==> src/rtl/execute_cycle.sv <==
// Execute stage: operand forwarding, ALU, branch/jump resolution and the EX/MEM register.
// Redirect outputs are combinational; everything headed to the memory stage is registered.
module execute_cycle #(
  parameter int XLEN = 32
) (
  input  logic            clk,
  input  logic            rst,
  input  logic            RegWriteE,
  input  logic            ALUSrcE,
  input  logic            MemWriteE,
  input  logic            BranchE,
  input  logic            JumpE,
  input  logic [1:0]      ResultSrcE,
  input  logic [2:0]      ALUControlE,
  input  logic [XLEN-1:0] RD1E,
  input  logic [XLEN-1:0] RD2E,
  input  logic [XLEN-1:0] PCE,
  input  logic [XLEN-1:0] PCPlus4E,
  input  logic [XLEN-1:0] ImmExtE,
  input  logic [4:0]      RdE,
  input  logic [1:0]      ForwardAE,
  input  logic [1:0]      ForwardBE,
  input  logic [XLEN-1:0] ResultW,
  output logic            PCSrcE,
  output logic [XLEN-1:0] PCTargetE,
  output logic            RegWriteM,
  output logic            MemWriteM,
  output logic [1:0]      ResultSrcM,
  output logic [4:0]      RdM,
  output logic [XLEN-1:0] ALUResultM,
  output logic [XLEN-1:0] WriteDataM,
  output logic [XLEN-1:0] PCPlus4M
);

  logic [XLEN-1:0] src_a, write_data_e, src_b, alu_result_e;
  logic            zero_e;

  // Select 11 is reserved and falls back to the register-file operand.
  always_comb begin
    case (ForwardAE)
      2'b01:   src_a = ResultW;
      2'b10:   src_a = ALUResultM;
      default: src_a = RD1E;
    endcase
  end

  always_comb begin
    case (ForwardBE)
      2'b01:   write_data_e = ResultW;
      2'b10:   write_data_e = ALUResultM;
      default: write_data_e = RD2E;
    endcase
  end

  assign src_b = ALUSrcE ? ImmExtE : write_data_e;

  always_comb begin
    case (ALUControlE)
      3'b000:  alu_result_e = src_a + src_b;
      3'b001:  alu_result_e = src_a - src_b;
      3'b010:  alu_result_e = src_a & src_b;
      3'b011:  alu_result_e = src_a | src_b;
      3'b101:  alu_result_e = {{(XLEN-1){1'b0}}, ($signed(src_a) < $signed(src_b))};
      default: alu_result_e = '0;
    endcase
  end

  assign zero_e    = (alu_result_e == '0);
  assign PCSrcE    = (BranchE & zero_e) | JumpE;
  assign PCTargetE = PCE + ImmExtE;

  // Forwarded B is stored as store data so a forwarded store writes the fresh value.
  always_ff @(posedge clk) begin
    if (rst) begin
      RegWriteM  <= 1'b0;
      MemWriteM  <= 1'b0;
      ResultSrcM <= 2'b00;
      RdM        <= 5'd0;
      ALUResultM <= '0;
      WriteDataM <= '0;
      PCPlus4M   <= '0;
    end else begin
      RegWriteM  <= RegWriteE;
      MemWriteM  <= MemWriteE;
      ResultSrcM <= ResultSrcE;
      RdM        <= RdE;
      ALUResultM <= alu_result_e;
      WriteDataM <= write_data_e;
      PCPlus4M   <= PCPlus4E;
    end
  end

endmodule
==> config.mk <==
export PLATFORM = asap7
export DESIGN_NAME = execute_cycle
export DESIGN_NICKNAME = d
export VERILOG_FILES = /design/src/rtl/execute_cycle.sv
export SDC_FILE = /design/constraint.sdc
export NUM_CORES = 1
export LEC_CHECK = 0
export BUFFER_PORTS_ARGS = -buffer_cell BUFx2_ASAP7_75t_R
export CORE_ASPECT_RATIO = 0.75
export CORE_MARGIN = 2
export CORE_UTILIZATION = 27
export CORNER = TC
export DETAILED_ROUTE_END_ITERATION = 6
export PLACE_DENSITY_LB_ADDON = 0.08
export SLEW_MARGIN = 30
export SYNTH_ARGS = -nofsm -noshare
export SYNTH_HDL_FRONTEND = slang
export SYNTH_SLANG_ARGS = --single-unit
export TNS_END_PERCENT = 100
==> constraint.sdc <==
# times in ps, capacitances in fF
create_clock -name clk -period 635 [get_ports clk]
set_input_delay 63.5 -clock clk [delete_from_list [all_inputs] [get_ports clk]]
set_output_delay 63.5 -clock clk [all_outputs]
set_load 1 [all_outputs]
### Word level (Yosys, flattened, before mapping)

Cells that the tools add are included.

| storage, ports and cells | value |
|---|---|
| RAM bits | 0 |
| bits of input ports | 213 |
| output and inout bits | 138 |
| ROM bits | 0 |
| logic and storage cells | 29 |
| bits in registers | 105 |
| memories kept | 0 |
| bits in latches | 0 |

| cells by class | value |
|---|---|
| reduce and logical (&&, ||, !) cells | 2 |
| shifts and indexed selects | 0 |
| bitwise logic cells | 4 |
| mux-type cells | 4 |
| $lt $le $gt $ge | 1 |
| add/subtract/negate cells | 3 |
| $mul | 0 |
| equality and inequality tests | 8 |
| div/mod/pow operators | 0 |

Operators by type and width:

| kind | number |
|---|---|
| case mux 32 bit (5 select lines) | 1 |
| case mux 32 bit (2 select lines) | 2 |
| adder 32 bit | 2 |
| AND 32 bit | 1 |
| zero test 32 bit | 1 |
| less-than comparator 32 bit | 1 |
| two-way mux 32 bit | 1 |
| bitwise OR 32 bit | 1 |
| subtractor 32 bit | 1 |
| == test 3 x 2 -> 1 bit (second input constant) | 2 |
| == test 2 x 1 -> 1 bit (second input constant) | 2 |
| == test 2 bit (second input constant) | 2 |
| == test 3 x 1 -> 1 bit (second input constant) | 1 |
| == test 3 bit (second input constant) | 1 |
| zero test 3 bit | 1 |
| AND 1 bit | 1 |
| bitwise OR 1 bit | 1 |

### Logic depth before layout (Yosys ltp)

Gate-level depths: netlist (run 1).

| depth | value |
|---|---|
| depth in word-level cells | 8 |
| depth in mapped cells | 21 |
| mapped depth without buffers | 21 |

### Worst setup path after synthesis (run 1)

No wires, ideal clock.

| path | value |
|---|---|
| path kind | input to output |
| from | input ForwardBE[1] |
| to | output PCSrcE |
| cell stages on the path | 20 |
| setup slack | -58.8 ps |
| arrival time | 630.3 ps |
| buffers on the path | 3 |
| data required time | 571.5 ps |
| cell sequence | BUFx6f -> BUFx12f -> BUFx6f -> NAND2x1 -> OA211x2 -> AO31x2 -> OA21x2 -> INVx1 -> FAx1 -> MAJx2 -> AO21x1 -> AO32x1 -> AO221x1 -> AO221x2 -> AO21x1 -> XNOR2x2 -> OA222x2 -> AND5x1 -> AND4x1 -> AO21x2 |

| between the ends | value |
|---|---|
| longest elaborated chain between the ends | 8 |
| elaborated cells on any way between the ends | 13 |
| those cells by class | add/sub (2); order compare (1); eq/ne (2); mux (3); bitwise (4); reduce/logical (1) |

RTL lines:

| what | line | RTL |
|---|---|---|
| start, declared | 22 | `input logic [1:0] ForwardBE,` |
| == test 2 bit or == test 2 x 1 -> 1 bit (tied branches) | 48 | `case (ForwardBE)` |
| case mux 32 bit (2 select lines) * | 48 |  |
| two-way mux 32 bit * | 55 | `assign src_b = ALUSrcE ? ImmExtE : write_data_e;` |
| subtractor 32 bit, or another cell as far along | 60 | `3'b001: alu_result_e = src_a - src_b;` |
| case mux 32 bit (5 select lines) * | 58 | `case (ALUControlE)` |
| zero test 32 bit * | 68 | `assign zero_e = (alu_result_e == '0);` |
| AND 1 bit * | 69 | `assign PCSrcE = (BranchE & zero_e) \| JumpE;` |
| bitwise OR 1 bit * | 69 |  |
| end, declared | 24 | `output logic PCSrcE,` |

Mark *: on every way between the ends. The rest lies on a longest branch, timed or not.

### Worst setup path in the final report (run 1)

Ends and elaborated chain as after synthesis.

==> results of run 1 <==
-- where the power goes --
group / switching (mW) / internal, mW / leakage, nW
Clock: 0.0827 / 0.0782 / 3.92
Sequential: 0.00668 / 0.213 / 23.8
Combinational: 0.319 / 0.381 / 189
Total: 0.409 / 0.672 / 217
-- worst max-delay path, stage by stage --
cell,delay [ps]
BUFx3,23
BUFx3,31
BUFx10,35
NAND2x1,30
OA211x2,32
AO31x2,30
OA21x2,25
XNOR2x2,48
AO32x1,42
AO21x1,30
AO221x1,33
AOI21x1,18
NAND2x1,14
AO21x1,26
AOI211x1,25
AND5x1,43
AND4x1,33
AO21x2,21
BUFx3,17
-- repair_timing --
item / 4_1_cts / 5_1_grt
setup buffers: 3 / 10
pin swaps: 8 / 23
hold endpoints to repair: 0 / 0
setup endpoints to repair: 6 / 6
gates resized for setup: 14 / 2
-- worst max path at each step --
stage	end	slack, ps
floorplan	PCSrcE	-32
global placement	PCTargetE[31]	-96
detailed placement	PCTargetE[31]	-95
CTS	PCSrcE	-91
global route	PCSrcE	-100
finish	PCSrcE	-82
-- kinds of logic (layout without fill, tap and decap cells) --
logic type                 after synthesis  in the layout
AOI/OAI and AO/OA                      466            466
adders and majority gates               91             91
xor gates and xnor gates               123            123
and+or+nand+nor                        598            598
DFF                                    105            105
buffers and inverters                  279            935
-- per-layer routing --
metal | track usage, % | vias to the layer above | routed length (microns)
M1 | - | 6940 | -
M2 | 23.68 | 9850 | 3417
M3 | 13.61 | 1076 | 2657
M4 | 4.583 | 268 | 851
M5 | 3.072 | 2 | 388
M6 | 0 | 0 | 0
M7 | 0 | - | 0
-- cell usage after synthesis, types with 7 or more instances --
cell	count	area [sq um]
NAND2x1	217	18.98
INVx1	184	8.048
AND2x2	129	11.28
DFFHQNx1	105	30.62
OA21x2	96	9.798
NOR2x1	95	8.311
OA211x2	95	11.08
MAJx2	86	11.28
AO21x1	84	7.348
XNOR2x2	77	12.35
BUFx2	73	5.322
OR2x2	73	6.386
AOI21x1	43	5.016
XOR2x2	40	6.415
AO31x2	35	8.165
OAI21x1	23	2.683
AND3x1	21	1.837
OR3x1	21	1.837
AND4x1	18	1.837
AO221x1	15	2.187
BUFx3	11	0.9623
OA222x2	11	1.925
AOI221x1	10	2.041
OA22x2	10	1.458
OA31x2	10	2.187
AO211x2	9	2.100
OR4x1	7	0.7144
-- through the flow --
step	hold slack [ps]	setup TNS (ps)
after floorplan	69.55	-43.58
after detailed placement	86.23	-345.2
after global placement	86.09	-344.5
final	15.49	-297.6
after CTS	8.261	-307.3
after global routing	7.559	-431.9
-- state kept, by name (all words and copies together), names as in the netlist --
signal      cells
MemWriteM       1
PCPlus4M       32
RdM             5
WriteDataM     32
ALUResultM     32
RegWriteM       1
ResultSrcM      2
-- area by class of cell --
class	count	area (sq um)
fillers	3697	441.2
clock buffers	12	2.333
repair buffers	732	61.19
flip-flops and latches	105	30.62
well taps	211	6.153
multi-input cells	1278	145.4
clock inverters	4	0.4666
inverters	187	8.281
==> results.ini, run 1 <==
[status]
status=finished with violations
violations=setup timing

[yosys]
synthArstFlopShare_pct=0
yosysSeqAreaShare_pct=15.98
netlist_area_sq_um=191.6
synth_top_flop_cell=DFFHQNx1
synth_xor_area_share_pct=10.34
synthSimpleGateAreaFrac_pct=27.97
syn_area_per_cell_sq_um=0.1153
ys_types=49
synth_compound_gate_area_share_pct=31.07
synth_seq_cells=105
yosysWarnings=1
synth_comb_area_leader=compound AO/OA/AOI/OAI gates
netlist_instances=1662
synth_fa_ha_area_share_pct=6.422
synth_fp_nets=1880

[place]
placed_area_sq_um=250.0
dp.cells=2500
port-buffer-count=350
gp_congestion=0.5955
post-place-ws_ps=-94.67
hpwl_microns=6238

[final_layout]
post-route-util_pct=36.58
nets=2531
layout_common_cells=BUFx3 (363), BUFx2 (339), NAND2x1 (217)
diodes=0
area_growth_syn_to_layout_pct=32.79
final_common_cell=BUFx3
design_area_sq_um=254.4
drive_gt1_share_pct=61.86
final-instance-count-excl-fill=2529

[clock_tree]
cts.htree.levels=3
clock_path_buffers=2
cts_buffers=9
cts_tree=built
clock_sink_count=105
cts.clk_slew.worst_paths_ps=24
clk_latency_ps=62
cts-root-buf=BUFx8
hold_buffers=0

[detailed_routing]
drtIter0Drc=378
wire_per_inst_microns=2.892
vias=18140
drc=0
vias_per_cell=7.171
routed_wl_microns=7315
firstDrtPassIters=4
drtAntennaViolNets=0

[die]
die_y_microns=27.07
core_sq_um=695.6
rows=84
die_w_microns=34.76
initial_utilization_pct=27.54
ios=351
fp.dieArea_sq_um=941.0

[setup_path]
critPathMaxFanout=52
start_kind=input port
rrSetupSlack_ps=78
r2r-end=ALUResultM[30]
crit_start=ForwardBE[1]
setup.worst_path.class=in2out
reg2reg_from=ALUResultM[0]
ff2ff_path_depth=17
crit_path_end_kind=output port
cp.required_ps=572
arrival_ps=654

[sta]
grt_setup_unrepaired=yes
timing.fmax_mhz=1394
period_minus_slack_ps=717.2
skew_ps=3.726
worstMarginPinSlew_ps=176.4
timing.slew.headroom_pct=44.89
hold_viol_final=0
drv_slew=0
setup-violations-final=5
period_share_pct=112.9
worst_slack_ps=-82.20

[power_and_ir_drop]
power_leakage_nw=217.1
vdd.ir_drop.worst_mv=1.731
p_per_area_nw_per_um2=4250
p_total_mw=1.081

[hold_path]
min_delay_worst_endpoint=RdM[1]
min_path_cells=2
hp-class=in2reg
worstHoldStart=RdE[1]

[global_routing]
grt.overflow.total=0
grt_pass1_vias=16090
grt_usage_pct=9.051
grt_max_degree=53
grt_pass1_wl_microns=10230

[job]
drv_cap=0

Note: power is estimated with default switching activity, not from simulation.
==> run 2, diff against run 1 <==
--- a/config.mk
+++ b/config.mk
@@ -8,9 +8,10 @@
 export BUFFER_PORTS_ARGS = -buffer_cell BUFx2_ASAP7_75t_R
 export CORE_ASPECT_RATIO = 0.75
 export CORE_MARGIN = 2
-export CORE_UTILIZATION = 27
+export CORE_UTILIZATION = 51
 export CORNER = TC
 export DETAILED_ROUTE_END_ITERATION = 6
+export GPL_TIMING_DRIVEN = 0
 export PLACE_DENSITY_LB_ADDON = 0.08
 export SLEW_MARGIN = 30
 export SYNTH_ARGS = -nofsm -noshare
==> run 2 against run 1 <==
Compared with the run above: the run still ends with setup timing unresolved; utilization up 26 points; routed wire length shrank 13%; non-clock buffer count is 262 lower; critical path depth is 3 higher; via count fell by 4.0%; cell area decreased by 10%; clock skew increased by 1.9 ps; critical path type unchanged; critical endpoint unchanged; largest power group unchanged.
==> results.ini, run 2 (synthesis results as in run 1) <==
[status]
status=finished with violations  ; unchanged
violations=setup timing  ; unchanged

[clock_tree]
cts-root-buf=BUFx8  ; unchanged
cts.clk_slew.worst_paths_ps=24  ; about the same
clock_path_buffers=2  ; unchanged
cts_tree=built  ; unchanged
clk_latency_ps=64  ; was 62 ps
cts.htree.levels=3  ; unchanged
cts_buffers=9  ; unchanged
hold_buffers=0  ; unchanged
clock_sink_count=105  ; unchanged

[global_routing]
grt_pass1_wl_microns=9036  ; was 10230 microns
grt_usage_pct=13.39  ; was 9.051%
grt_max_degree=19  ; was 53
grt.overflow.total=0  ; unchanged
grt_pass1_vias=14870  ; was 16090

[setup_path]
arrival_ps=647  ; was 654 ps
cp.required_ps=572  ; about the same
cpPeakStageDelay_ps=40  ; was 48 ps
critical_path.n_buffers_inverters=7  ; was 4
crit_path_end_kind=output port  ; unchanged
critPathMaxFanout=10  ; was 52
crit_top_cell=BUFx6f  ; was BUFx3
critical-path-top-delay-family=compound AO/OA/AOI/OAI gates  ; unchanged
crit_path_top_delay_cell=AND4x1  ; was XNOR2x2
crit_path_cell_trace=BUFx2 > BUFx6f > BUFx12f > BUFx6f > OA21x2 > AO21x2 > OR2x2 > INVx2 > FAx1 > MAJx2 > AO21x1 > OA21x2 > BUFx6f > OAI21x1 > AO21x1 > XNOR2x2 > AOI221x1 > AND4x1 > AND5x2 > AND4x1 > AO21x2 > BUFx3  ; was BUFx3 > BUFx3 > BUFx10 > NAND2x1 > OA211x2 > AO31x2 > OA21x2 > XNOR2x2 > AO32x1 > AO21x1 > AO221x1 > AOI21x1 > NAND2x1 > AO21x1 > AOI211x1 > AND5x1 > AND4x1 > AO21x2 > BUFx3
start_kind=input port  ; unchanged
setup.worst_path.class=in2out  ; unchanged

[final_layout]
top_regs=ALUResultM x32, PCPlus4M x32, WriteDataM x32  ; unchanged
design_area_sq_um=228.4  ; was 254.4 sq um
multi_input_area_sq_um=145.8  ; was 145.4 sq um
fillers=2080  ; was 3697
ff_latch_area_sq_um=30.62  ; unchanged
area_growth_syn_to_layout_pct=19.20  ; was 32.79%
diodes=0  ; unchanged
drive_gt1_share_pct=57.20  ; was 61.86%
final_common_cell=BUFx2  ; was BUFx3
layout_common_cells=BUFx2 (389), NAND2x1 (217), INVx1 (181)  ; was BUFx3 (363), BUFx2 (339), NAND2x1 (217)
nets=2269  ; was 2531

[die]
die_w_microns=26.38  ; was 34.76 microns
core_sq_um=367.3  ; was 695.6 sq um
ios=351  ; unchanged
fp.dieArea_sq_um=548.4  ; was 941.0 sq um
die_y_microns=20.79  ; was 27.07 microns
rows=61  ; was 84
initial_utilization_pct=52.17  ; was 27.54%

[sta]
fin_tns_setup_ps=-246.2  ; was -297.6 ps
grt_setup_unrepaired=yes  ; unchanged
hold_viol_final=0  ; unchanged
period_minus_slack_ps=710.4  ; was 717.2 ps
worst_slack_ps=-75.35  ; was -82.20 ps
setup-violations-final=5  ; unchanged
skew_ps=5.632  ; was 3.726 ps
timing.slew.headroom_pct=75.56  ; was 44.89%
drv_slew=0  ; unchanged
period_share_pct=111.9  ; was 112.9%
timing.fmax_mhz=1408  ; was 1394 MHz
worstMarginPinSlew_ps=78.21  ; was 176.4 ps

[detailed_routing]
wl_m2_microns=2424  ; was 3417 microns
firstDrtPassIters=4  ; unchanged
drtIter0Drc=416  ; was 378
routed_wl_microns=6359  ; was 7315 microns
vias_per_cell=7.997  ; was 7.171
drc=0  ; unchanged
dr_wl_m4_microns=1095  ; was 851 microns
m3WireLength_microns=2506  ; was 2657 microns
vias=17420  ; was 18140
wire_per_inst_microns=2.920  ; was 2.892 microns
drtAntennaViolNets=0  ; unchanged

[power_and_ir_drop]
p_per_area_nw_per_um2=4198  ; was 4250 nW/um^2
p_sw_share_pct=39.38  ; was 37.81%
power_switching_mw=0.3776  ; was 0.4088 mW
combPwrFrac_pct=61.1  ; was 64.8%
vdd.ir_drop.worst_mv=1.731  ; about the same
power.share.clock_pct=16.0  ; was 14.9%
seq_power_share_pct=22.9  ; was 20.3%
internal-power_mw=0.5811  ; was 0.6722 mW
power_leakage_nw=184.4  ; was 217.1 nW

[place]
hpwl_microns=5314  ; was 6238 microns
gp_congestion=0.6367  ; was 0.5955
placed_area_sq_um=220.1  ; was 250.0 sq um
port-buffer-count=337  ; was 350

[job]
drv_cap=0  ; unchanged

[hold_path]
hp-class=in2reg  ; unchanged

-- run 2: power groups by stage --
stage               Combinational [mW]  Sequential (mW)  Clock, mW
finish                           0.586            0.219      0.154
global route                     0.607            0.220      0.163
CTS                              0.578            0.219      0.156
detailed placement               0.561            0.226          0
global placement                 0.558            0.227          0
floorplan                        0.441            0.225          0
-- run 2: repair_timing --
item	in CTS	in global routing
setup buffers	31	11
resized for setup	47	5
setup endpoints to repair	5	6
pin swaps	33	30
-- run 2: routing by layer --
metal,vias to the layer above,share of wire [%],global-route usage [%]
M1,6415,-,-
M2,9240,38,31.84
M3,1501,39,22.18
M4,255,17,7.771
M5,6,5.2,4.479
M6,0,0.047,0
M7,-,0,0
-- run 2: final timing paths --
path                   from              to  slack (ps)  cells past startpoint
min reg2reg  ALUResultM[11]  WriteDataM[11]         102                      4
max            ForwardAE[1]          PCSrcE         -75                     22
min            PCPlus4E[23]    PCPlus4M[23]          16                      2
max reg2reg   ALUResultM[8]  ALUResultM[30]         107                     14
-- run 2: per-stage QoR --
step	hold WS [ps]	total power [mW]	cells	setup WS, ps	util, %
6_report	15.73	0.9589	2178	-75.35	62.18
4_1_cts	11.65	0.9529	2167	-76.07	61.88
2_1_floorplan	69.55	0.6664	1662	-32.14	-
3_3_place_gp	86.11	0.7846	2121	-138.7	59.93
3_5_place_dp	86.22	0.7870	2121	-139.8	59.93
5_1_grt	10.58	0.9889	2178	-88.38	62.18
-- run 2: cell type report --
class,instances,share of cell area [%]
multi-input cells,1278,63.82
flip-flops and latches,105,13.41
repair buffers,379,12.62
plain buffers,91,3.683
inverters,187,3.645
well taps,122,1.558
clock buffers,12,0.9639
clock inverters,4,0.3064
